[src/rtl/reg_dump_reader.sv]
// Register-file dump engine: walks addresses 0..NUM_REGS-1, streams each byte
// over a valid/ready interface and finishes with an XOR checksum byte.
module reg_dump_reader #(
  parameter int unsigned NUM_REGS = 8,
  parameter int unsigned ADDR_W   = 3
) (
  input  logic              clk,
  input  logic              reset,
  input  logic              start,
  output logic              busy,
  output logic              done,
  output logic [ADDR_W-1:0] rd_addr,
  input  logic [7:0]        rd_data,
  output logic              out_valid,
  input  logic              out_ready,
  output logic [7:0]        out_data,
  output logic              out_last
);

  typedef enum logic [1:0] {IDLE, READ, SEND, CSUM} state_t;

  localparam logic [ADDR_W-1:0] LAST_ADDR = ADDR_W'(NUM_REGS - 1);

  state_t            state_q, state_d;
  logic              busy_q, busy_d;
  logic              done_q, done_d;
  logic              out_valid_q, out_valid_d;
  logic              out_last_q, out_last_d;
  logic [ADDR_W-1:0] rd_addr_q, rd_addr_d;
  logic [7:0]        out_data_q, out_data_d;
  logic [7:0]        csum_q, csum_d;

  always_comb begin
    state_d     = state_q;
    busy_d      = busy_q;
    done_d      = 1'b0;
    out_valid_d = out_valid_q;
    out_last_d  = out_last_q;
    rd_addr_d   = rd_addr_q;
    out_data_d  = out_data_q;
    csum_d      = csum_q;

    case (state_q)
      IDLE: begin
        busy_d      = 1'b0;
        out_valid_d = 1'b0;
        out_last_d  = 1'b0;
        rd_addr_d   = '0;
        csum_d      = '0;
        if (start) begin
          state_d = READ;
          busy_d  = 1'b1;
        end
      end
      READ: begin
        out_data_d  = rd_data;
        csum_d      = csum_q ^ rd_data;
        out_valid_d = 1'b1;
        state_d     = SEND;
      end
      SEND: begin
        if (out_ready) begin
          out_valid_d = 1'b0;
          if (rd_addr_q == LAST_ADDR) begin
            out_data_d = csum_q;
            state_d    = CSUM;
          end else begin
            rd_addr_d = rd_addr_q + ADDR_W'(1);
            state_d   = READ;
          end
        end
      end
      CSUM: begin
        // First CSUM cycle is a load slot, keeping the two-cycle byte cadence
        // for the checksum as well; valid rises on the following edge.
        if (!out_valid_q) begin
          out_valid_d = 1'b1;
          out_last_d  = 1'b1;
        end else if (out_ready) begin
          out_valid_d = 1'b0;
          out_last_d  = 1'b0;
          done_d      = 1'b1;
          busy_d      = 1'b0;
          rd_addr_d   = '0;
          state_d     = IDLE;
        end
      end
      default: state_d = IDLE;
    endcase
  end

  always_ff @(posedge clk) begin
    if (reset) begin
      state_q     <= IDLE;
      busy_q      <= 1'b0;
      done_q      <= 1'b0;
      out_valid_q <= 1'b0;
      out_last_q  <= 1'b0;
      rd_addr_q   <= '0;
      out_data_q  <= '0;
      csum_q      <= '0;
    end else begin
      state_q     <= state_d;
      busy_q      <= busy_d;
      done_q      <= done_d;
      out_valid_q <= out_valid_d;
      out_last_q  <= out_last_d;
      rd_addr_q   <= rd_addr_d;
      out_data_q  <= out_data_d;
      csum_q      <= csum_d;
    end
  end

  assign busy      = busy_q;
  assign done      = done_q;
  assign rd_addr   = rd_addr_q;
  assign out_valid = out_valid_q;
  assign out_data  = out_data_q;
  assign out_last  = out_last_q;

endmodule

[config.mk]
export PLATFORM = asap7
export DESIGN_NAME = reg_dump_reader
export DESIGN_NICKNAME = d
export VERILOG_FILES = /design/src/rtl/reg_dump_reader.sv
export SDC_FILE = /design/constraint.sdc
export NUM_CORES = 1
export LEC_CHECK = 0
export BUFFER_PORTS_ARGS = -buffer_cell BUFx2_ASAP7_75t_R
export CORE_MARGIN = 1.2
export CORE_UTILIZATION = 55
export CORNER = BC
export CTS_CLUSTER_SIZE = 20
export DETAILED_ROUTE_END_ITERATION = 12
export PLACE_DENSITY_LB_ADDON = 0.08
export SLEW_MARGIN = 20
export SYNTH_ARGS = -nofsm -noshare
export SYNTH_HDL_FRONTEND = slang
export SYNTH_SLANG_ARGS = --single-unit
[constraint.sdc]
# times in ps, capacitances in fF
create_clock -name clk -period 240 [get_ports clk]
set_clock_uncertainty 20 [all_clocks]
set_input_delay 24 -clock clk [delete_from_list [all_inputs] [get_ports clk]]
set_output_delay 24 -clock clk [all_outputs]
set_load 2 [all_outputs]
[asap7_excerpts/config.mk]
# From asap7/config.mk (excerpt)
# The design's config.mk overrides what is set with ?=.
export DONT_USE_CELLS          = *x1p*_ASAP7* *xp*_ASAP7*
export DONT_USE_CELLS          += SDF* ICG*
export IO_PLACER_H             ?= M4
export IO_PLACER_V             ?= M5
export PLACE_DENSITY ?= 0.60
export MIN_ROUTING_LAYER       ?= M2
export MIN_CLK_ROUTING_LAYER   ?= M4
export MAX_ROUTING_LAYER       ?= M7
[asap7_excerpts/tech.lef]
# From asap7/lef/asap7_tech_1x_201209.lef (excerpt)
LAYER M2
  TYPE ROUTING ;
  DIRECTION HORIZONTAL ;
  WIDTH 0.018 ;
  PITCH 0.045 0.036 ;
END M2
LAYER M3
  TYPE ROUTING ;
  DIRECTION VERTICAL ;
  PITCH 0.036 ;
  WIDTH 0.018 ;
END M3
LAYER M4
  TYPE ROUTING ;
  DIRECTION HORIZONTAL ;
  PITCH 0.048 ;
  WIDTH 0.024 ;
END M4
LAYER M5
  TYPE ROUTING ;
  DIRECTION VERTICAL ;
  PITCH 0.048 ;
  WIDTH 0.024 ;
END M5
LAYER M6
  TYPE ROUTING ;
  DIRECTION HORIZONTAL ;
  PITCH 0.064 ;
  WIDTH 0.032 ;
END M6
LAYER M7
  TYPE ROUTING ;
  DIRECTION VERTICAL ;
  PITCH 0.064 ;
  WIDTH 0.032 ;
  TYPE ROUTING ;
  DIRECTION VERTICAL ;
END M7
# From asap7/lef/asap7sc7p5t_28_R_1x_220121a.lef (excerpt)
SITE asap7sc7p5t
  CLASS CORE ;
  SIZE 0.054 BY 0.270 ;
END asap7sc7p5t
[asap7_excerpts/setRC.tcl]
# From asap7/setRC.tcl (excerpt)
# Resistance in kohm and capacitance in fF, per um of wire. Final timing uses extracted values instead.
set_layer_rc -layer M2 -resistance 4.62311E-02 -capacitance 1.84542E-01
set_layer_rc -layer M3 -resistance 3.63251E-02 -capacitance 1.53955E-01
set_layer_rc -layer M4 -resistance 2.03083E-02 -capacitance 1.89434E-01
set_layer_rc -layer M5 -resistance 1.93005E-02 -capacitance 1.71593E-01
set_layer_rc -layer M6 -resistance 1.18619E-02 -capacitance 1.76146E-01
set_layer_rc -layer M7 -resistance 1.25311E-02 -capacitance 1.47030E-01
set_wire_rc -signal -resistance 3.23151E-02 -capacitance 1.73323E-01
set_wire_rc -clock -resistance 5.13971E-02 -capacitance 1.44549E-01
[asap7_excerpts/cells.lib]
/* Excerpt of the cell library that the flow read, with its values unchanged. It holds, for a
   selection of cell families, the type with the most total area after synthesis (run 1). It also
   covers part of the worst setup path after layout (run 1). Some of that path's arcs have their
   delay table, with only the index points near the path's slews and loads. Further tables are
   examples, with their first few index points only. Units and nominal conditions, the same in each
   file, are given once. Other cells, attributes and tables are omitted. */
/* asap7/lib/NLDM/asap7sc7p5t_AO_RVT_FF_nldm_211120.lib.gz */
library (asap7sc7p5t_AO_RVT_FF_nldm_211120) {
  delay_model : table_lookup;
  capacitive_load_unit (1,ff);
  leakage_power_unit : "1pW";
  time_unit : "1ps";
  voltage_unit : "1V";
  input_threshold_pct_fall : 50;
  input_threshold_pct_rise : 50;
  nom_temperature : 0;
  nom_voltage : 0.77;
  output_threshold_pct_fall : 50;
  output_threshold_pct_rise : 50;
  slew_lower_threshold_pct_fall : 10;
  slew_lower_threshold_pct_rise : 10;
  slew_upper_threshold_pct_fall : 90;
  slew_upper_threshold_pct_rise : 90;
  operating_conditions (PVT_0P77V_0C) {
    process : 1;
    temperature : 0;
    voltage : 0.77;
  }
  cell (AO221x1_ASAP7_75t_R) {
    area : 0.1458;
    leakage_power () {
      value : 77.6341;
    }
    pin (Y) {
      direction : output;
      function : "(A1 * A2) + (B1 * B2) + (C)";
    }
    pin (A1) {
      direction : input;
      capacitance : 0.524398;
    }
    pin (A2) {
      direction : input;
      capacitance : 0.490212;
    }
    pin (B1) {
      direction : input;
      capacitance : 0.570435;
    }
    pin (B2) {
      direction : input;
      capacitance : 0.537586;
    }
    pin (C) {
      direction : input;
      capacitance : 0.534412;
    }
  }
}
/* asap7/lib/NLDM/asap7sc7p5t_INVBUF_RVT_FF_nldm_220122.lib.gz */
library (asap7sc7p5t_INVBUF_RVT_FF_nldm_211120) {
  cell (INVx1_ASAP7_75t_R) {
    area : 0.04374;
    leakage_power () {
      value : 32.6162;
    }
    pin (Y) {
      direction : output;
      function : "!A";
    }
    pin (A) {
      direction : input;
      capacitance : 0.683716;
    }
  }
}
/* asap7/lib/NLDM/asap7sc7p5t_OA_RVT_FF_nldm_211120.lib.gz */
library (asap7sc7p5t_OA_RVT_FF_nldm_211120) {
  lu_table_template (delay_template_7x7_x1) {
    variable_1 : input_net_transition;
    variable_2 : total_output_net_capacitance;
  }
  cell (OA211x2_ASAP7_75t_R) {
    area : 0.11664;
    pin (Y) {
      direction : output;
      function : "(A1 * B * C) + (A2 * B * C)";
      timing () {
        related_pin : "A2";
        timing_sense : positive_unate;
        timing_type : combinational;
        cell_rise (delay_template_7x7_x1) {
          index_1 ("20, 40, 80");
          index_2 ("1.44, 2.88, 5.76");
          values ( \
            "22.9453, 25.7867, 30.5321", \
            "27.1119, 30.025, 34.8583", \
            "32.6219, 35.5712, 40.3539" \
          );
        }
      }
    }
    pin (A1) {
      direction : input;
      capacitance : 0.541166;
    }
    pin (A2) {
      direction : input;
      capacitance : 0.570419;
    }
    pin (B) {
      direction : input;
      capacitance : 0.437017;
    }
    pin (C) {
      direction : input;
      capacitance : 0.447261;
    }
  }
}
/* asap7/lib/NLDM/asap7sc7p5t_SIMPLE_RVT_FF_nldm_211120.lib.gz */
library (asap7sc7p5t_SIMPLE_RVT_FF_nldm_250407) {
  lu_table_template (delay_template_7x7) {
    variable_1 : input_net_transition;
    variable_2 : total_output_net_capacitance;
  }
  cell (AND3x1_ASAP7_75t_R) {
    area : 0.08748;
    cell_leakage_power : 64.4823;
    leakage_power () {
      value : 64.4823;
    }
    pin (Y) {
      direction : output;
      function : "(A * B * C)";
    }
    pin (A) {
      direction : input;
      capacitance : 0.653322;
    }
    pin (B) {
      direction : input;
      capacitance : 0.612447;
    }
    pin (C) {
      direction : input;
      capacitance : 0.645417;
    }
  }
  cell (NAND2x1_ASAP7_75t_R) {
    area : 0.08748;
    pin (Y) {
      direction : output;
      function : "(!A) + (!B)";
      timing () {
        related_pin : "B";
        timing_sense : negative_unate;
        timing_type : combinational;
        cell_rise (delay_template_7x7) {
          index_1 ("20, 40, 80, 160");
          index_2 ("5.76, 11.52");
          values ( \
            "25.0184, 40.2995", \
            "31.8865, 47.2529", \
            "42.7136, 61.0688", \
            "58.0262, 82.2779" \
          );
        }
      }
    }
    pin (A) {
      direction : input;
      capacitance : 1.07898;
    }
    pin (B) {
      direction : input;
      capacitance : 1.08055;
    }
  }
  cell (OR3x1_ASAP7_75t_R) {
    area : 0.08748;
    pin (Y) {
      direction : output;
      function : "(A) + (B) + (C)";
      timing () {
        related_pin : "C";
        timing_sense : positive_unate;
        timing_type : combinational;
        cell_fall (delay_template_7x7) {
          index_1 ("20, 40");
          index_2 ("0.72, 1.44, 2.88");
          values ( \
            "22.3352, 24.8895, 29.1497", \
            "24.8863, 27.5249, 31.9081" \
          );
        }
      }
    }
    pin (A) {
      direction : input;
      capacitance : 0.653695;
    }
    pin (B) {
      direction : input;
      capacitance : 0.613187;
    }
    pin (C) {
      direction : input;
      capacitance : 0.646268;
    }
  }
  cell (OR4x1_ASAP7_75t_R) {
    area : 0.10206;
    pin (Y) {
      direction : output;
      function : "(A) + (B) + (C) + (D)";
      timing () {
        related_pin : "D";
        timing_sense : positive_unate;
        timing_type : combinational;
        cell_fall (delay_template_7x7) {
          index_1 ("10, 20, 40");
          index_2 ("5.76, 11.52");
          values ( \
            "41.7729, 55.8902", \
            "43.2724, 57.4055", \
            "45.8455, 59.9948" \
          );
        }
      }
    }
    pin (A) {
      direction : input;
      capacitance : 0.65693;
    }
    pin (B) {
      direction : input;
      capacitance : 0.613645;
    }
    pin (C) {
      direction : input;
      capacitance : 0.612334;
    }
    pin (D) {
      direction : input;
      capacitance : 0.630443;
    }
  }
}
/* asap7/lib/NLDM/asap7sc7p5t_SEQ_RVT_FF_nldm_220123.lib */
library (asap7sc7p5t_SEQ_RVT_FF_nldm_220123) {
  lu_table_template (delay_template_7x7) {
    variable_1 : input_net_transition;
    variable_2 : total_output_net_capacitance;
  }
  power_lut_template (passive_power_template_7x1) {
    variable_1 : input_transition_time;
  }
  cell (DFFHQNx1_ASAP7_75t_R) {
    area : 0.2916;
    leakage_power () {
      value : 150.698;
    }
    pin (QN) {
      direction : output;
      function : "IQN";
      timing () {
        related_pin : "CLK";
        timing_sense : non_unate;
        timing_type : rising_edge;
        cell_fall (delay_template_7x7) {
          index_1 ("20, 40, 80");
          index_2 ("2.88, 5.76");
          values ( \
            "45.8049, 54.6668", \
            "49.7248, 58.5865", \
            "54.8955, 63.7651" \
          );
        }
      }
    }
    pin (CLK) {
      direction : input;
      capacitance : 0.52201;
      internal_power () {
        when : "(!D * !QN)";
        fall_power (passive_power_template_7x1) {
          index_1 ("5, 10, 20");
          values ( \
            "0.729938, 0.724046, 0.718802" \
          );
        }
      }
    }
    pin (D) {
      direction : input;
      capacitance : 0.62135;
    }
    ff (IQN,IQNN) {
      clocked_on : "CLK";
      next_state : "!D";
    }
  }
}
; Cells and area after synthesis (run 1), for the excerpt's cell types
[synth_cell_usage]
columns = lib_cell, count, area_um2
row1 = DFFHQNx1, 25, 7.290
row2 = AND3x1, 18, 1.575
row3 = INVx1, 35, 1.531
row4 = AO221x1, 8, 1.166
row5 = OA211x2, 9, 1.050
row6 = OR3x1, 11, 0.962
row7 = NAND2x1, 3, 0.262
row8 = OR4x1, 1, 0.102
row9 = other types (14), 38, 3.718
row10 = all cells, 148, 17.656

; Cell delays on the worst setup path of the routed design (run 1)
; With extracted wires. A load is pins plus wire; the timer also models wire resistance, so a delay can differ from the table's value at that load.
[layout_launch]
path_kind = register to register
launch_clk_at_ps = 36.2
[layout_arcs]
columns = lib_cell, arc, edges, input_wire_delay_ps, input_slew_ps, fanout, load_cap_fF, cell_delay_ps
row1 = DFFHQNx1, CLK to QN, rise to fall, 0.0, 30.7, 5, 4.58, 53.0
row2 = OR3x1, C to Y, fall to fall, 0.3, 34.5, 2, 1.42, 26.7
row3 = OR4x1, D to Y, fall to fall, 0.1, 12.5, 9, 6.91, 44.2
row4 = NAND2x1, B to Y, fall to rise, 1.4, 42.6, 8, 5.95, 32.9
row5 = OA211x2, A2 to Y, rise to rise, 0.5, 44.9, 1, 0.83, 26.5
[layout_path_end]
arrival_time_ps = 221.9
required_time_ps = 249.1
path_slack_ps = 27.2

==> results of run 1 <==
-- stage by stage --
step / hold slack [ps] / std cells / utilization, % / total power, W / setup slack (ps)
global route: 0.930 / 227 / 72.0 / 0.000356 / 20.2
global placement: 17.3 / 209 / 67.1 / 0.000252 / 32.4
detailed placement: 17.8 / 209 / 67.1 / 0.000254 / 28.8
CTS: 1.34 / 227 / 72.0 / 0.000346 / 29.2
finish: 1.07 / 227 / 72.0 / 0.000346 / 27.2
floorplan: 11.9 / 148 / - / 0.000236 / 46.5
-- layout make-up --
cell class	count	area, um2
fill	179	8.50
multi-input combinational	79	8.12
sequential	25	7.29
timing repair buffer	44	3.27
inverter	35	1.53
tap	40	1.17
clock buffer	4	0.452
-- timing repair --
action	in CTS	in global routing
hold endpoints to repair	15	0
hold buffers	14	0
setup buffers	0	0
-- power by group --
| group | switching (W) | total [W] | internal, W |
|---|---|---|---|
| Combinational | 0.0000399 | 0.0000763 | 0.0000364 |
| Sequential | 0.00000481 | 0.000176 | 0.000172 |
| Clock | 0.0000479 | 0.0000934 | 0.0000455 |
-- logic make-up (layout without fill, tap and decap cells) --
| kind of cell | Yosys count | count (layout) | share of synthesized area (%) |
|---|---|---|---|
| buf+inv | 44 | 83 | 12.7 |
| simple gates | 41 | 41 | 20.8 |
| compound gates | 38 | 38 | 25.2 |
| flops | 25 | 25 | 41.3 |
-- metal layers --
layer / global-route usage (%) / up-vias / share of wire, %
M5: 2.67 / 0 / 4.6
M1: - / 579 / -
M7: 0 / - / 0
M6: 0 / 0 / 0
M2: 13.5 / 761 / 36
M4: 1.61 / 16 / 8.9
M3: 13.6 / 95 / 50
-- state kept, by name, indices dropped and copies added (netlist names) --
name and count:
done 1, out_data 8, state_q 2, out_valid 1, csum_q 8, rd_addr 3, busy 1, out_last 1
-- tightest hold or removal path: stages --
cell,delay [ps]
BUFx2,10
BUFx2,12
BUFx2,16
AOI211x1,8
-- final timing paths --
path / cells past startpoint / to / startpoint / slack (ps)
max: 4 / out_data[6]$_SDFFE_PP0P_ / rd_addr[0]$_SDFFE_PP0P_ / 27
min: 4 / rd_addr[1]$_SDFFE_PP0P_ / reset / 1
max reg2reg: 4 / out_data[6]$_SDFFE_PP0P_ / rd_addr[0]$_SDFFE_PP0P_ / 27
min reg2reg: 2 / out_last$_SDFFE_PP0P_ / out_last$_SDFFE_PP0P_ / 28
-- layout by cell type, fill, tap and decap left out, types with 2 or more instances in the layout --
cell / instances
AO21x1: 10
OA21x2: 3
AND3x1: 18
AOI21x1: 4
INVx1: 35
BUFx2: 43
OA211x2: 9
BUFx3: 4
NOR2x1: 3
OR3x1: 11
DFFHQNx1: 25
NAND2x1: 3
AO221x1: 8
OR2x2: 2
==> results.sh, run 1 <==
export IMPL_cpMaxStageDelayCell="DFFHQNx1"
export IMPL_grt_total_usage_pct=6.48
export IMPL_setup_viol=0
export IMPL_cp_top_family="simple AND/OR/NAND/NOR gates"
export IMPL_nets=200
export IMPL_synth_seq_area_share_pct=41.3
export IMPL_die_w_um=8.07
export IMPL_ant_nets=0
export IMPL_via_per_inst=6.39
export IMPL_status="complete, no violations"
export IMPL_path_clk_slew_ps=31
export IMPL_hpwl_um=258
export IMPL_ir_drop_uv=9550
export IMPL_remaining_drc_errors=0
export IMPL_finalCriticalPeriod_ps=213
export IMPL_cts_path_max_buffers=2
export IMPL_cts_root_buffer="BUFx2"
export IMPL_gp_congestion=0.467
export IMPL_yosysTopAreaCell="DFFHQNx1"
export IMPL_route_m4_wl_um=31
export IMPL_area_delta_synth_final_pct=23.6
export IMPL_synthTopCellsByArea="DFFHQNx1 (41%), AND3x1 (8.9%), INVx1 (8.7%), AO221x1 (6.6%), OA211x2 (5.9%)"
export IMPL_synth_distinct_cells=22
export IMPL_row_count=20
export IMPL_crit_required_ps=249
export IMPL_port_buffers=26
export IMPL_finalHoldViolCount=0
export IMPL_drtPass1Iterations=4
export IMPL_diodes=0
export IMPL_slowest_delay_ps=53
export IMPL_fmax_mhz=4700
export IMPL_arrival_ps=222
export IMPL_ctsResizeCount=0
export IMPL_worst_pin_slew_ps=52.1
export IMPL_postSynthCellCount=148
export IMPL_synth_nets=160
export IMPL_drt_iter0_drc=31
export IMPL_min_period_over_period_pct=88.7
export IMPL_cts_tree="built"
export IMPL_route_m3_wl_um=175
export IMPL_cap_viol_max_count=0
export IMPL_routed_wl_um=349
export IMPL_io_pins=27
export IMPL_max_slew_margin_pct=83.7
export IMPL_initial_core_util_pct=58.2
export IMPL_p_leak_nw=12.7
export IMPL_grt_ovfl_total=0
export IMPL_layout_drive_gt1_share_pct=35.8
export IMPL_yosysMostFrequentCell="INVx1"
export IMPL_htreeDepth=1
export IMPL_drt_m2_wl_um=124
export IMPL_tns_ps=0
export IMPL_rsz0062_at_grt="no"
export IMPL_synth_common_cells="INVx1 (35), DFFHQNx1 (25), AND3x1 (18), OR3x1 (11), AO21x1 (10)"
export IMPL_die_h_um=8.07
export IMPL_final_area_um2=21.8
export IMPL_clk_latency_ps=36
export IMPL_end_kind="flop"
export IMPL_avgRoutedWirePerCell_um=1.54
export IMPL_synth_area_um2=17.7
export IMPL_startpoint_type="flop"
export IMPL_slew_violations=0
export IMPL_core_area_um2=30.3
export IMPL_worst_hold_path_type="in2reg"
export IMPL_grt_first_pass_wirelength_um=566
export IMPL_yosys_area_top_type_share_pct=41.3
export IMPL_design_die_area_um2=65.0
export IMPL_vias=1451
export IMPL_synth_async_reset_ratio_pct=0
export IMPL_ys_ff_latch=25
export IMPL_placed_cell_area_um2=20.4
export IMPL_grt_max_degree=15
export IMPL_ys_warn_count=1
export IMPL_cp_cell_sequence="OR3x1, OR4x1, NAND2x1, OA211x2"
export IMPL_cts_num_sinks=25
export IMPL_syn_avg_cell_area_um2=0.119
export IMPL_cp_max_fo=9
export IMPL_path_class="reg2reg"
export IMPL_grt_pass1_vias=1381
export IMPL_powerDensity_nw_per_um2=15900
export IMPL_synth_main_ff_cell="DFFHQNx1"
export IMPL_critPathBufInv=0
export IMPL_cts_buffers=3
Power figures use the tool's default switching activity.
==> run 2: changes to the inputs <==
GPL_TIMING_DRIVEN = 0   (was default)
SETUP_SLACK_MARGIN = 20.0   (was default)
==> results.sh, run 2 (synthesis gave the netlist of run 1 again) <==
export IMPL_grt_ovfl_total=0
export IMPL_core_area_um2=30.3
export IMPL_p_leak_nw=13.5
export IMPL_avgRoutedWirePerCell_um=1.53
export IMPL_cp_top_family="simple AND/OR/NAND/NOR gates"
export IMPL_drt_m2_wl_um=136
export IMPL_nets=211
export IMPL_crit_required_ps=250
export IMPL_port_buffers=25
export IMPL_mostFrequentLayoutCells="BUFx2 (54), INVx1 (35), DFFHQNx1 (25)"
export IMPL_cp_cell_sequence="OR3x1, OR4x1, BUFx3, NAND2x1, OA211x2"
export IMPL_route_m3_wl_um=181
export IMPL_p_sw_share_pct=25.6
export IMPL_setup_viol=0
export IMPL_p_comb_share_pct=20.9
export IMPL_grt_total_usage_pct=6.81
export IMPL_finalCriticalPeriod_ps=205
export IMPL_startpoint_type="flop"
export IMPL_grt_first_pass_wirelength_um=594
export IMPL_cts_buffers=3
export IMPL_vias=1502
export IMPL_worst_hold_path_type="in2reg"
export IMPL_clock_power_share_pct=32.7
export IMPL_cts_tree="built"
export IMPL_via_per_inst=6.31
export IMPL_pwr_share_seq_pct=46.4
export IMPL_holdPathStages=4
export IMPL_rsz0062_at_grt="no"
export IMPL_min_period_over_period_pct=85.5
export IMPL_internal_power_w=0.000284
export IMPL_htreeDepth=1
export IMPL_initial_core_util_pct=58.2
export IMPL_fin_cells=238
export IMPL_fillerInstances=149
export IMPL_end_kind="flop"
export IMPL_tns_ps=0
export IMPL_routed_wl_um=363
export IMPL_gp_congestion=0.479
export IMPL_max_slew_margin_pct=84.5
export IMPL_layout_drive_gt1_share_pct=39.4
export IMPL_remaining_drc_errors=0
export IMPL_finalHoldViolCount=0
export IMPL_cp_max_fo=9
export IMPL_p_sw_w=0.0000978
export IMPL_drtPass1Iterations=4
export IMPL_die_w_um=8.07
export IMPL_slowest_delay_ps=53
export IMPL_cts_root_buffer="BUFx2"
export IMPL_ir_drop_uv=9750
export IMPL_status="complete, no violations"
export IMPL_arrival_ps=215
export IMPL_ant_nets=0
export IMPL_cp_depth=5
export IMPL_route_m4_wl_um=29
export IMPL_reg2reg_depth=5
export IMPL_drt_iter0_drc=47
export IMPL_cts_path_max_buffers=2
export IMPL_diodes=0
export IMPL_final_common_cell="BUFx2"
export IMPL_ctsResizeCount=0
export IMPL_slew_violations=0
export IMPL_area_delta_synth_final_pct=29.3
export IMPL_dpl_cell_count=213
export IMPL_clk_latency_ps=39
export IMPL_row_count=20
export IMPL_path_class="reg2reg"
export IMPL_fmax_mhz=4870
export IMPL_setup_ws_ps=34.7
export IMPL_cts_num_sinks=25
export IMPL_hpwl_um=254
export IMPL_dp_slack_ps=35.6
export IMPL_io_pins=27
export IMPL_path_clk_slew_ps=32
export IMPL_powerDensity_nw_per_um2=16700
export IMPL_cpMaxStageDelayCell="DFFHQNx1"
export IMPL_design_die_area_um2=65.0
export IMPL_grt_pass1_vias=1412
export IMPL_worst_pin_slew_ps=49.5
export IMPL_cap_viol_max_count=0
export IMPL_critPathBufInv=1
export IMPL_die_h_um=8.07
export IMPL_grt_max_degree=16
-- run 2: cell count changes in the layout (fill, tap and decap cells not counted), sizes merged --
cell / delta
BUF: +11
-- run 2: stage by stage --
| step | total power (W) | instance area, um2 | hold slack [ps] | utilization, % |
|---|---|---|---|---|
| 6_report | 0.000381 | 22.8 | 0.888 | 75.3 |
| 4_1_cts | 0.000380 | 22.6 | 0.0146 | 74.6 |
| 2_1_floorplan | 0.000236 | 17.7 | 11.9 | - |
| 5_1_grt | 0.000392 | 22.8 | 0.198 | 75.3 |
| 3_3_place_gp | 0.000253 | 20.6 | 17.2 | 68.1 |
| 3_5_place_dp | 0.000254 | 20.6 | 17.4 | 68.1 |
-- run 2: final cells by class --
class,count,area [um2],share of cell area [%]
plain buffers,9,0.714,3.13
clock buffers,4,0.656,2.87
inverters,35,1.53,6.70
multi-input cells,79,8.12,35.6
flip-flops and latches,25,7.29,31.9
well taps,40,1.17,5.11
repair buffers,46,3.35,14.7
-- run 2: worst reg2reg max path, delay by kind of cell (launching register included) --
family	cells	stage delay (ps)
buffers and inverters	1	19
flip-flops	1	53
AO/OA/AOI/OAI	1	27
AND/OR/NAND/NOR	3	79
-- run 2: power by group through the flow --
stage	Sequential, W	Combinational [W]	Clock [W]
floorplan	0.000182	0.0000539	0
global placement	0.000183	0.0000706	0
detailed placement	0.000183	0.0000714	0
CTS	0.000177	0.0000782	0.000125
global route	0.000178	0.0000834	0.000131
finish	0.000177	0.0000796	0.000125
-- run 2: layer usage --
| layer | up-vias | track usage, % | share of wire [%] |
|---|---|---|---|
| M1 | 601 | - | - |
| M2 | 766 | 14.9 | 37 |
| M3 | 111 | 13.6 | 50 |
| M4 | 24 | 1.55 | 8.0 |
| M5 | 0 | 3.17 | 4.4 |
| M6 | 0 | 0 | 0 |
| M7 | - | 0 | 0 |
-- run 2: path summary, 6_finish.rpt --
check                                   to  slack (ps)                    start
setup / recovery  out_data[5]$_SDFFE_PP0P_          35  rd_addr[0]$_SDFFE_PP0P_
hold / removal     rd_addr[1]$_SDFFE_PP0P_         0.9                    reset
setup reg to reg  out_data[5]$_SDFFE_PP0P_          35  rd_addr[0]$_SDFFE_PP0P_
hold reg to reg      out_last$_SDFFE_PP0P_          27    out_last$_SDFFE_PP0P_
-- run 2: repair_timing --
| item | in CTS | in global routing |
|---|---|---|
| endpoints found under the setup margin | 0 | 0 |
| hold endpoints to repair | 15 | 3 |
| hold buffers | 18 | 3 |
| setup buffers | 0 | 0 |
